<file path="src/rtl/arc_microsequencer_pkg.sv">
// rtl/arc_microsequencer_pkg.sv - shared codes, state enum and flag types for the ARC sequencer
package arc_microsequencer_pkg;

    // Register-file codes presented on the A/B/C control buses
    localparam logic [5:0] REG_R0 = 6'd1;
    localparam logic [5:0] REG_R1 = 6'd2;
    localparam logic [5:0] REG_R2 = 6'd3;
    localparam logic [5:0] REG_R3 = 6'd4;
    localparam logic [5:0] REG_RS = 6'd5;
    localparam logic [5:0] REG_PC = 6'd6;
    localparam logic [5:0] REG_IR = 6'd7;
    localparam logic [5:0] REG_T0 = 6'd8;
    localparam logic [5:0] NOLOAD = 6'd15;

    // Clear-decoder selection that clears nothing
    localparam logic [3:0] CLR_NONE = 4'd15;

    // ALU operations the sequencer itself requests; codes sit above the op3 range used by EXEC
    localparam logic [3:0] ALU_PASSA  = 4'd12;
    localparam logic [3:0] ALU_INC4   = 4'd13;
    localparam logic [3:0] ALU_BRDISP = 4'd14;

    // Branch condition field IR[28:25]
    localparam logic [3:0] COND_BA   = 4'b1000;
    localparam logic [3:0] COND_BE   = 4'b0001;
    localparam logic [3:0] COND_BCS  = 4'b0101;
    localparam logic [3:0] COND_BNEG = 4'b0110;
    localparam logic [3:0] COND_BVS  = 4'b0111;

    // Instruction format fields
    localparam logic [1:0] OP_FMT2  = 2'b00;
    localparam logic [1:0] OP_ARITH = 2'b10;
    localparam logic [2:0] OP2_BICC = 3'b010;

    typedef enum logic [2:0] {
        ST_FETCH,
        ST_PC_INC,
        ST_DECODE,
        ST_EXEC_ALU,
        ST_BRANCH,
        ST_HALT,
        ST_FAULT
    } stateT;

    // Latched condition codes, active-high
    typedef struct packed {
        logic n;
        logic z;
        logic v;
        logic c;
    } psrT;

endpackage

</file>
<file path="src/rtl/arc_microsequencer_branch_eval.sv">
// rtl/arc_microsequencer_branch_eval.sv - branch condition evaluator (cond x PSR -> taken)
module arc_branch_eval
    import arc_microsequencer_pkg::*;
(
    input  logic [3:0] cond,
    input  psrT        psr,
    output logic       taken
);

    // Unlisted condition codes are never taken
    always_comb begin
        taken = 1'b0;
        case (cond)
            COND_BA:   taken = 1'b1;
            COND_BE:   taken = psr.z;
            COND_BCS:  taken = psr.c;
            COND_BNEG: taken = psr.n;
            COND_BVS:  taken = psr.v;
            default:   taken = 1'b0;
        endcase
    end

endmodule

</file>
<file path="src/rtl/arc_microsequencer.sv">
// rtl/arc_microsequencer.sv - hardwired fetch/increment/decode/execute control unit
module arc_microsequencer
    import arc_microsequencer_pkg::*;
#(
    parameter int DATAWIDTH_BUS               = 32,
    parameter int DATAWIDTH_ALU_SELECTION     = 4,
    parameter int DATA_BUS_CONTROL            = 6,
    parameter int DATAWIDTH_DECODER_SELECTION = 4,
    parameter int MEM_TIMEOUT                 = 255
) (
    input  logic                                   uSEQ_CLOCK_50,
    input  logic                                   uSEQ_RESET_InLow,
    input  logic [DATAWIDTH_BUS-1:0]               uSEQ_Registro_IR,
    input  logic                                   uSEQ_Habilitador_PSR,
    input  logic                                   uSEQ_overflow_InLow,
    input  logic                                   uSEQ_carry_InLow,
    input  logic                                   uSEQ_negative_InLow,
    input  logic                                   uSEQ_zero_InLow,
    input  logic                                   uSEQ_mem_ack,
    output logic                                   uSEQ_mem_req,
    output logic [DATA_BUS_CONTROL-1:0]            uSEQ_BUS_CONTROL_A,
    output logic [DATA_BUS_CONTROL-1:0]            uSEQ_BUS_CONTROL_B,
    output logic [DATA_BUS_CONTROL-1:0]            uSEQ_BUS_CONTROL_C,
    output logic                                   uSEQ_BUS_SELECTOR_A,
    output logic                                   uSEQ_BUS_SELECTOR_B,
    output logic                                   uSEQ_BUS_SELECTOR_C,
    output logic [DATAWIDTH_ALU_SELECTION-1:0]     uSEQ_aluselection_OutBUS,
    output logic [DATAWIDTH_DECODER_SELECTION-1:0] uSEQ_decoderclearselection_OutBUS,
    output logic [3:0]                             uSEQ_psr_OutBUS,
    output logic                                   uSEQ_halted,
    output logic                                   uSEQ_fault
);

    // The last wait cycle is the one where the counter is about to reach MEM_TIMEOUT
    localparam logic [7:0] TIMEOUT_MAX  = 8'(MEM_TIMEOUT);
    localparam logic [7:0] TIMEOUT_LAST = 8'(MEM_TIMEOUT - 1);

    stateT      state;
    stateT      nextState;
    logic [7:0] waitCount;
    psrT        psrReg;
    logic       branchTaken;

    logic [1:0] irOp;
    logic [2:0] irOp2;

    assign irOp  = uSEQ_Registro_IR[31:30];
    assign irOp2 = uSEQ_Registro_IR[24:22];

    arc_branch_eval branchEval (
        .cond  (uSEQ_Registro_IR[28:25]),
        .psr   (psrReg),
        .taken (branchTaken)
    );

    // State register
    always_ff @(posedge uSEQ_CLOCK_50 or negedge uSEQ_RESET_InLow) begin
        if (!uSEQ_RESET_InLow) begin
            state <= ST_FETCH;
        end else begin
            state <= nextState;
        end
    end

    // Fetch wait counter: zero outside FETCH so every fetch starts fresh, saturating inside it
    always_ff @(posedge uSEQ_CLOCK_50 or negedge uSEQ_RESET_InLow) begin
        if (!uSEQ_RESET_InLow) begin
            waitCount <= 8'd0;
        end else if (state != ST_FETCH) begin
            waitCount <= 8'd0;
        end else if (!uSEQ_mem_ack && (waitCount != TIMEOUT_MAX)) begin
            waitCount <= waitCount + 8'd1;
        end
    end

    // Condition codes only move at the end of a CC-setting EXEC cycle
    always_ff @(posedge uSEQ_CLOCK_50 or negedge uSEQ_RESET_InLow) begin
        if (!uSEQ_RESET_InLow) begin
            psrReg <= '0;
        end else if ((state == ST_EXEC_ALU) && uSEQ_Habilitador_PSR) begin
            psrReg <= '{n: ~uSEQ_negative_InLow, z: ~uSEQ_zero_InLow,
                        v: ~uSEQ_overflow_InLow, c: ~uSEQ_carry_InLow};
        end
    end

    // Next-state decode; an ack on the timeout cycle still completes the fetch
    always_comb begin
        nextState = state;
        case (state)
            ST_FETCH: begin
                if (uSEQ_mem_ack) begin
                    nextState = ST_PC_INC;
                end else if (waitCount >= TIMEOUT_LAST) begin
                    nextState = ST_FAULT;
                end
            end
            ST_PC_INC: nextState = ST_DECODE;
            ST_DECODE: begin
                if (uSEQ_Registro_IR == '0) begin
                    nextState = ST_HALT;
                end else if (irOp == OP_ARITH) begin
                    nextState = ST_EXEC_ALU;
                end else if ((irOp == OP_FMT2) && (irOp2 == OP2_BICC)) begin
                    nextState = ST_BRANCH;
                end else begin
                    nextState = ST_FETCH;
                end
            end
            ST_EXEC_ALU: nextState = ST_FETCH;
            ST_BRANCH:   nextState = ST_FETCH;
            ST_HALT:     nextState = ST_HALT;
            ST_FAULT:    nextState = ST_FAULT;
            default:     nextState = ST_FETCH;
        endcase
    end

    // Moore outputs; request and IR load are held off while reset is low since state already reads FETCH
    always_comb begin
        uSEQ_mem_req             = 1'b0;
        uSEQ_BUS_CONTROL_A       = DATA_BUS_CONTROL'(REG_PC);
        uSEQ_BUS_CONTROL_B       = DATA_BUS_CONTROL'(REG_PC);
        uSEQ_BUS_CONTROL_C       = DATA_BUS_CONTROL'(NOLOAD);
        uSEQ_BUS_SELECTOR_A      = 1'b0;
        uSEQ_BUS_SELECTOR_B      = 1'b0;
        uSEQ_BUS_SELECTOR_C      = 1'b0;
        uSEQ_aluselection_OutBUS = DATAWIDTH_ALU_SELECTION'(ALU_PASSA);
        uSEQ_halted              = 1'b0;
        uSEQ_fault               = 1'b0;
        case (state)
            ST_FETCH: begin
                uSEQ_mem_req       = 1'b1;
                uSEQ_BUS_CONTROL_C = DATA_BUS_CONTROL'(REG_IR);
            end
            ST_PC_INC: begin
                uSEQ_aluselection_OutBUS = DATAWIDTH_ALU_SELECTION'(ALU_INC4);
                uSEQ_BUS_CONTROL_C       = DATA_BUS_CONTROL'(REG_PC);
            end
            ST_EXEC_ALU: begin
                uSEQ_BUS_SELECTOR_A      = 1'b1;
                uSEQ_BUS_SELECTOR_B      = 1'b1;
                uSEQ_BUS_SELECTOR_C      = 1'b1;
                uSEQ_aluselection_OutBUS = DATAWIDTH_ALU_SELECTION'(uSEQ_Registro_IR[22:19]);
            end
            ST_BRANCH: begin
                if (branchTaken) begin
                    uSEQ_aluselection_OutBUS = DATAWIDTH_ALU_SELECTION'(ALU_BRDISP);
                    uSEQ_BUS_CONTROL_C       = DATA_BUS_CONTROL'(REG_PC);
                end
            end
            ST_HALT:  uSEQ_halted = 1'b1;
            ST_FAULT: uSEQ_fault  = 1'b1;
            default: ;
        endcase
        if (!uSEQ_RESET_InLow) begin
            uSEQ_mem_req       = 1'b0;
            uSEQ_BUS_CONTROL_C = DATA_BUS_CONTROL'(NOLOAD);
        end
    end

    assign uSEQ_decoderclearselection_OutBUS = DATAWIDTH_DECODER_SELECTION'(CLR_NONE);
    assign uSEQ_psr_OutBUS                   = psrReg;

endmodule
</file>
<file path="config.mk">
export PLATFORM = ihp-sg13g2
export DESIGN_NAME = arc_microsequencer
export DESIGN_NICKNAME = d
export VERILOG_FILES = /design/src/rtl/arc_microsequencer_pkg.sv /design/src/rtl/arc_microsequencer_branch_eval.sv /design/src/rtl/arc_microsequencer.sv
export SDC_FILE = /design/constraint.sdc
export NUM_CORES = 1
export LEC_CHECK = 0
export BUFFER_PORTS_ARGS = -buffer_cell sg13g2_buf_1
export CAP_MARGIN = 20
export CELL_PAD_IN_SITES_DETAIL_PLACEMENT = 0
export CELL_PAD_IN_SITES_GLOBAL_PLACEMENT = 1
export CORE_MARGIN = 22
export CORE_UTILIZATION = 29
export CTS_CLUSTER_SIZE = 6
export DETAILED_ROUTE_END_ITERATION = 7
export HOLD_SLACK_MARGIN = 0.06
export PLACE_DENSITY = 0.85
export SLEW_MARGIN = 0
export SYNTH_ARGS = -nofsm -noshare
export SYNTH_HDL_FRONTEND = slang
export SYNTH_SLANG_ARGS = --single-unit
</file>
<file path="constraint.sdc">
create_clock -name uSEQ_CLOCK_50 -period 0.87 [get_ports uSEQ_CLOCK_50]
set_input_delay 0.174 -clock uSEQ_CLOCK_50 [delete_from_list [all_inputs] [get_ports uSEQ_CLOCK_50]]
set_output_delay 0.174 -clock uSEQ_CLOCK_50 [all_outputs]
set_load 0.05 [all_outputs]
</file>
## Word level (Yosys, flattened, before mapping)

Index checks and enable logic that the tools add are counted.

- Add/sub/neg operators: 1
- Order comparisons: 1
- Equal/unequal tests: 15
- Multiplexer cells: 19
- Bitwise logic cells: 4
- Reductions and logical operators: 9

Operators by type and width:

| cell | count |
|---|---|
| logical NOT 32 bit | 1 |
| one-hot mux 4 bit (3 select lines) | 2 |
| 2-to-1 mux 8 bit | 2 |
| 2-to-1 mux 3 bit | 5 |
| one-hot mux 3 bit (5 select lines) | 1 |
| == test 4 x 3 -> 1 bit, second input constant | 3 |
| == test 3 x 2 -> 1 bit, second input constant | 3 |
| == test 3 bit, second input constant | 3 |
| adder 8 x 1 -> 8 bit, second input constant | 1 |
| greater-or-equal comparator 8 bit, second input constant | 1 |
| inequality test 8 bit, second input constant | 1 |
| 2-to-1 mux 6 bit | 1 |
| 2-to-1 mux 1 bit | 5 |
| one-hot mux 1 bit (5 select lines) | 1 |
| == test 4 x 1 -> 1 bit, second input constant | 1 |
| == test 4 bit, second input constant | 1 |
| 2-to-1 mux 4 bit | 1 |
| NOT 1 bit | 4 |
| == test 3 x 1 -> 1 bit, second input constant | 1 |
| logical AND 1 bit | 3 |
| logical NOT 3 bit | 1 |
| inequality test 3 bit, second input constant | 1 |
| nonzero test 3 bit | 1 |
| == test 2 bit, second input constant | 1 |
| other kinds (4) | 4 |

- Flip-flop bits (word level): 15
- Input bits: 40
- Output and inout bits: 36
- Logic and storage cells: 55

## Logic depth before layout (Yosys ltp)

Gate-level depths: netlist of run 1.

- Depth in word-level cells: 6
- Mapped depth: 6
- Gate-level depth less buffers: 4

## Hierarchy

Synthesis of run 1 repeated with hierarchy kept, for this count alone.

- Cell total of the unflattened synthesis: 146
- Area, all modules: 1937.7 sq um

By module, submodules not included:

| module | instances | cells an instance | area an instance (sq um) | sequential area each (sq um) |
|---|---|---|---|---|
| arc_microsequencer | 1 | 135 | 1830.7 | 734.8 |
| arc_branch_eval | 1 | 11 | 107.0 | 0.0 |

## Worst setup path after synthesis of run 1

No wires, ideal clock.

- Path kind: register -> output
- Start: register psrReg (netlist bit uSEQ_psr_OutBUS[3])
- End: output uSEQ_BUS_CONTROL_C[0]
- Arrival: 1043 ps
- Required time: 696 ps
- Path slack: -347 ps
- Stages on the path, launching flop included: 5
- Path buffers: 0
- Cell sequence: dfrbpq_1 o21ai_1 a21o_1 a221oi_1 o21ai_1

- Longest elaborated chain between the ends: 4

Ends and longest elaborated chain:

| what | RTL line | source |
|---|---|---|
| start, declared | arc_microsequencer.sv:41 | `psrT psrReg;` |
| start signal, assigned | arc_microsequencer.sv:81 | `psrReg <= '{n: ~uSEQ_negative_InLow, z: ~uSEQ_zero_InLow,` |
| one-hot mux 1 bit (5 select lines) | arc_microsequencer_branch_eval.sv:13 | `case (cond)` |
| 2-to-1 mux 4 bit | arc_microsequencer.sv:145 | `if (branchTaken) begin` |
| one-hot mux 4 bit (3 select lines) | arc_microsequencer.sv:129 | `case (state)` |
| 2-to-1 mux 6 bit | arc_microsequencer.sv:154 | `if (!uSEQ_RESET_InLow) begin` |
| end, declared | arc_microsequencer.sv:23 | `output logic [DATA_BUS_CONTROL-1:0] uSEQ_BUS_CONTROL_C,` |

No other way between the ends.

## Final worst setup path of run 1

Same ends and word-level chain as after synthesis.

==> results.md, run 1 <==
* Status: complete, but fails checks
* Failing checks: setup timing
* RR Startpoint: state[0]
* Top-Level Pins at 76
* Sink Count at 15
* Critical path type: flop to output pin
* CP Max Fanout at 3
* Core area at 0.00659 mm²
* Total power at 3.90 mW
* Dominant synthesized flop cell: dfrbpq_1
* VDD IR-drop max at between 7 and 8 mV
* Port Buffers at 55
* Slowest stage cell, crit path: dfrbpq_2
* Share of cells above drive strength 1 at 29.8%
* Most Crowded Layer GR: Metal2
* Placement Rows at 21
* H-tree depth at 2
* Congestion Overflow GR at 0
* Cell Area, Synth at about 0.002 mm²
* Cell Area, Placed at around 0.0029 mm²
* Distinct cells, synth at 33
* Drt initial violations at 62
* CTS tree: done
* Hold Slack at 128 ps
* Post-CTS Hold Buffers at 0
* Final antenna-violating net count at 0
* Max Freq at 846 MHz
* Worst path cell trace: o21ai_1 > a21o_1 > a221oi_1 > buf_2 > o21ai_1 > buf_8
* Die width at between 100 and 150 µm
* Final HPWL DP at between 5000 and 6000 µm
* Final RePlAce weighted congestion at approximately 0.60
* Via count at 1,325
* Well-Tap Cells at 0
* Min-Delay Path Class: input port to flop
* GRT Total Usage at 5.38%
* Final #Nets at approximately 300
* Crit. End Element: output pin
* Largest net degree at the start of global routing at 9
* Area Growth Syn to Fin at 68.9%
* RSZ-0062 raised after global routing: true
* Final worst setup slack at -311 ps
* Routed len/inst at ~25 µm
* Vias in the first global route at 1,350
* Initial core utilization at between 30% and 40%
* WL Metal2 at ~3200 µm
* Slew margin rel. at 92.4%
* Vias per cell at ~5.2
* GR Layer Usage Metal3 at about 8.8%
* DIE HEIGHT at roughly 130 µm
* Fillers at about 400
* Min Tclk post-route at approximately 1200 ps
* Global-route wire length before repair at about 9400 µm
* Critical Path RT at 700 ps
* Crit share post-route at 136%
* Power Dens Cells at between 1000 and 1500 mW/mm²
* Die area at ~0.016 mm²
* Root Buffer: buf_4
* Non-Filler Instances at 255
* CTS clk-pin slew, worst paths at ~40 ps
* GR Util Metal2 at 13.3%
* Initial antenna violation count at 0
* Synth Instances at around 150
* DR WL Metal4 at between 90 and 100 µm
* Sequential area share after synthesis at roughly 36%
* Max-fanout violation count at 0
* Final Util at between 50% and 60%
* Max-cap violations at 0
* WL Metal3 at 3150 µm
* Fin. max-slew vios at 0
* Register area at around 750 µm²
* Crit-path most repeated cell: o21ai_1
* WL final at around 6400 µm
* Worst setup path start: uSEQ_psr_OutBUS[3]
* Post-Place Cells at 239
* CP arrival at between 1000 and 1500 ps
* Skew-Pair Late Insertion Delay at about 190 ps
* Final Hold Fails at 0
* TritonCTS buffer count at 5
* Antenna Cells at 0
* Worst Skew at approximately 5.0 ps
* CP startpoint kind: flop
* Routing usage on Metal4 at 0%
* Remaining DRCs at 0
* Pleak at around 220 nW
* Worst-case clock buffer depth at 2
* Max incr delay on CP at about 190 ps
* Footprint of the multi-input gates at between 0.001 and 0.0015 mm²
* Avg Cell Area, Syn at 13.8 µm²
* Drt first pass iters at 4
* Min-delay src: uSEQ_carry_InLow
* Fin area at ~0.0034 mm²
* Number of setup violations in the final report at 20
* Synthesis-stage register bit count at 15
* Synth warnings at 1
* Worst slew pin tran at 191 ps
-- metal layers --
metal	part of all wire, %	vias up
Metal1	-	695
Metal2	49	604
Metal3	49	26
Metal4	1.5	0
Metal5	0	-
-- cell usage in the layout (no fill, tap or decap), drive strengths merged --
master  count
a21o        2
a21oi       7
a221oi      3
and2        5
and3        4
and4        2
buf       117
dfrbpq     15
inv         8
mux2        2
nand2      11
nand2b      1
nand3       4
nand3b      2
nand4       3
nor2       10
nor2b       5
nor3        5
nor4        7
o21ai      15
or2         4
or3         1
or4         1
tiehi      10
tielo      10
xnor2       1
-- cell families after synthesis --
| logic type | Yosys count | share of synthesized area, % |
|---|---|---|
| multiplexers | 2 | 1.80 |
| buffers and inverters | 34 | 12.9 |
| other | 2 | 0.720 |
| AND/OR/NAND/NOR | 65 | 34.1 |
| XOR/XNOR | 1 | 0.720 |
| AO/OA/AOI/OAI | 27 | 13.3 |
| flip-flops | 15 | 36.5 |
-- worst paths after layout --
check,end,cells after the start,slack [ps]
hold reg to reg,waitCount[7],2,300
min in group asynchronous,waitCount[5],2,340
setup / recovery,uSEQ_BUS_CONTROL_C[0],6,-310
max in group asynchronous,state[0],3,300
setup reg to reg,waitCount[5],6,-160
hold / removal,uSEQ_psr_OutBUS[0],2,130
-- cell usage after synthesis (all sizes together) (2+ instances only) --
cell type  instances  share of area [%]
nand2             11                4.0
buf               27                 11
nor3               5                2.6
or2                4                1.8
and3               4                2.5
and4               2                1.4
mux2               2                1.8
dfrbpq            15                 36
nand4              3                1.6
nor2b              5                2.3
a21o               2                1.3
o21ai             15                6.8
inv                7                1.9
a21oi              7                3.2
a221oi             3                2.2
nor2              10                3.8
nand3b             2                1.3
and2               5                2.3
nand3              4                1.8
nor4               7                7.0
-- through the flow --
step	TNS, ps	setup WS (ps)
after floorplan	-662	-272
after global placement	-1710	-202
after detailed placement	-2050	-238
after CTS	-3930	-320
after global routing	-4350	-390
final	-3130	-311
-- worst max-delay path, delay by kind of cell (launching register included) --
family | cells | cell delay (ps)
AO/OA/AOI/OAI | 4 | 400
buffers and inverters | 2 | 240
flip-flops | 1 | 190
-- area by class of cell --
| type | count | area share [%] |
|---|---|---|
| clock buffer | 7 | 2.56 |
| tie | 20 | 4.26 |
| clock inverter | 1 | 0.160 |
| multi-input combinational | 95 | 31.0 |
| inverter | 7 | 1.60 |
| sequential | 15 | 22.0 |
| timing repair buffer | 110 | 38.4 |
-- flip-flops by register name, indices dropped and copies added (netlist names) --
register,cells
waitCount,8
uSEQ_psr_OutBUS,4
state,3
-- power breakdown --
part	total (mW)	switching, mW	internal (mW)
registers	1.27	0.0774	1.19
clock network	0.431	0.191	0.240
logic	2.20	1.09	1.11
-- repair_timing --
action / in CTS / in global routing
setup endpoints to repair: 23 / 31
pin swaps: 9 / 18
setup buffers: 11 / 6
gates resized for setup: 33 / 27
No activity file was read; power rests on OpenSTA's default activity.
==> inputs of run 2 (changes only) <==
CORE_UTILIZATION = 30   (was 29)
CTS_BUF_LIST = sg13g2_buf_8   (was unset)
GPL_ROUTABILITY_DRIVEN = 1   (was unset)
PLACE_DENSITY = 0.87   (was 0.85)
==> run 2 against run 1 <==
Net effect: the flow still finishes with violations (setup timing); highest routed layer unchanged; cell count rose by 1.6%; largest cell class unchanged; first-iteration DRC count is 8.1% lower; utilization is 1.1 points higher; register-to-register slack got worse by 20 ps; critical path depth stayed put; setup slack improved by 57 ps.
==> results.md, run 2 (same netlist as run 1, synthesis figures left out) <==
* Crit path max-delay family: buffers and inverters
* Vias per cell at 4.93 (-5.0%)
* Number of setup violations in the final report at 25 (+25%)
* TritonCTS buffer count at 5 (unchanged)
* WL final at 6060 µm (-5.5%)
* Max Freq at 890 MHz (+5.1%)
* GRT Total Usage at 5.34% (-0.038 points)
* R2r endpoint: waitCount[7]
* Sink Count at 15 (unchanged)
* Worst path cell trace: nor2b_2 > nand3_1 > a221oi_1 > buf_2 > o21ai_1 > buf_8
* RSZ-0062 raised after global routing: true
* Post-CTS Hold Buffers at 0 (unchanged)
* Share of cells above drive strength 1 at 27.8% (-2.0 points)
* Levels on crit path at 6 (unchanged)
* Fillers at 377 (-8.5%)
* Area Growth Syn to Fin at 69.3%
* Congestion Overflow GR at 0 (unchanged)
* Fin area at 0.00341 mm² (+0.27%)
* Hold Slack at 179 ps (+51.7 ps)
* CP Max Fanout at 3 (unchanged)
* Worst-case clock buffer depth at 2 (unchanged)
* Top sig layer: Metal4
* Drt initial violations at 57 (-8.1%)
* Pleak at 219 nW (-1.5%)
* Final #Nets at 298 (+1.4%)
* Crit share post-route at 129% (-6.6 points)
* Slew margin rel. at 90.8% (-1.6 points)
* Critical path type: flop to output pin
* Well-Tap Cells at 0 (unchanged)
* Post-Place Cells at 239 (unchanged)
* Skew-Pair Late Insertion Delay at 140 ps (-50 ps)
* Commonest non-fill, non-tap cell in the layout: buf_1
* Initial antenna violation count at 0 (unchanged)
* Place WS at -229 ps (+8.78 ps)
* Critical Path RT at 700 ps (about the same)
* Status: complete, but fails checks
* Most frequent cells in the layout: buf_1, buf_8, o21ai_1
* Global-route wire length before repair at 9260 µm (-1.2%)
* Largest register by flop count: waitCount
* Worst reg-to-reg setup slack at -180 ps (-20 ps)
* Total power at 4.00 mW (+2.5%)
* CP arrival at 950 ps (-60 ps)
* Final worst setup slack at -254 ps (+57.4 ps)
* Max-fanout violation count at 0 (unchanged)
* Final antenna-violating net count at 0 (unchanged)
* Fin. max-slew vios at 0 (unchanged)
* Final HPWL DP at 5030 µm (-4.2%)
* Setup TNS at -3140 ps (-15.6 ps)
* Min-Delay Path Class: input port to flop
* Drt first pass iters at 4 (unchanged)
* Register-to-Register Path Depth at 8 (+2)
* Worst slew pin tran at 230 ps (+39.1 ps)
* Failing checks: setup timing
* Buf/Inv on CP at 2 (unchanged)
* Root Buffer: buf_8
* Final RePlAce weighted congestion at 0.602 (+0.94%)
* Max reg flops at 8 (unchanged)
* Power Dens Cells at 1170 mW/mm² (+2.2%)
* Final Hold Fails at 0 (unchanged)
* Non-Filler Instances at 259 (+1.6%)
* H-tree depth at 2 (unchanged)
* CP startpoint kind: flop
* Placement Rows at 21 (unchanged)
* Largest net degree at the start of global routing at 9 (unchanged)
* Crit. End Element: output pin
* Worst Skew at 2.00 ps (-3.05 ps)
* Slowest stage cell, crit path: dfrbpq_2
* Routed len/inst at 23.4 µm (-6.9%)
* Max-cap violations at 0 (unchanged)
* VDD IR-drop max at 39.5 mV (+440%)
* Min Tclk post-route at 1120 ps (-57.4 ps)
* Critical Path End: uSEQ_BUS_CONTROL_C[3]
* Initial core utilization at 31.1% (+0.54 points)
* DR WL Metal4 at 15 µm (-85%)
* Port Buffers at 55 (unchanged)
* WL Metal2 at 3020 µm (-4.5%)
* Via count at 1,278 (-3.5%)
* CTS clk-pin slew, worst paths at 20 ps (-20 ps)
* Worst setup path start: state[2]
* Cell Area, Placed at 0.00293 mm² (+0.44%)
* Final Util at 52.7% (+1.1 points)
* Remaining DRCs at 0 (unchanged)
* DIE HEIGHT at 126 µm (-1.1%)
* Top-Level Pins at 76 (unchanged)
* Die width at 126 µm (-1.1%)
* Die area at 0.0159 mm² (-2.2%)
* Max incr delay on CP at 180 ps (about the same)
* RR Startpoint: state[2]
* Antenna Cells at 0 (unchanged)
* Vias in the first global route at 1,369 (+1.4%)
* Core area at 0.00648 mm² (-1.7%)
* WL Metal3 at 3020 µm (-4.0%)
* CTS tree: done
run 2: cell count changes in the layout (fill, tap and decap cells not counted), moves of 2 or more:
cell	delta
inv_2	+2
buf_2	-3
buf_16	-2
buf_8	+7
inv_4	-2
buf_4	-5
buf_1	+5
inv_1	+2
run 2: worst min path at each step:
stage	startpoint	to	slack [ps]	cells past startpoint
final	uSEQ_carry_InLow	uSEQ_psr_OutBUS[0]	180	2
after detailed placement	waitCount[7]	waitCount[7]	290	2
after floorplan	uSEQ_overflow_InLow	uSEQ_psr_OutBUS[1]	260	1
after global placement	waitCount[7]	waitCount[7]	280	2
after CTS	uSEQ_carry_InLow	uSEQ_psr_OutBUS[0]	180	2
after global routing	uSEQ_negative_InLow	uSEQ_psr_OutBUS[3]	180	2
run 2: cell type report:
class                   count  area, µm²  area share (%)
clock buffers               5        118            3.46
inverters                   7       47.2            1.38
multi-input cells          95       1050            30.8
tie cells                  20        145            4.25
clock inverters             3       16.3           0.478
flip-flops and latches     15        748            21.9
repair buffers            114       1290            37.7
run 2: report_power, final:
part | internal, mW | switching (mW)
Clock | 0.432 | 0.213
Sequential | 1.20 | 0.0677
Combinational | 1.02 | 1.07
Total | 2.65 | 1.35
run 2: routing by layer:
| metal | track usage, % | vias to the layer above |
|---|---|---|
| Metal5 | 0 | - |
| Metal4 | 0 | 0 |
| Metal3 | 9.01 | 4 |
| Metal2 | 12.8 | 569 |
| Metal1 | - | 705 |
run 2: timing repair:
item                       4_1_cts  5_1_grt
setup buffers                    7        5
pin swaps                       14       14
cloned                           0        0
setup endpoints to repair       25       26
gates resized for setup         28       10
hold endpoints to repair         0        0
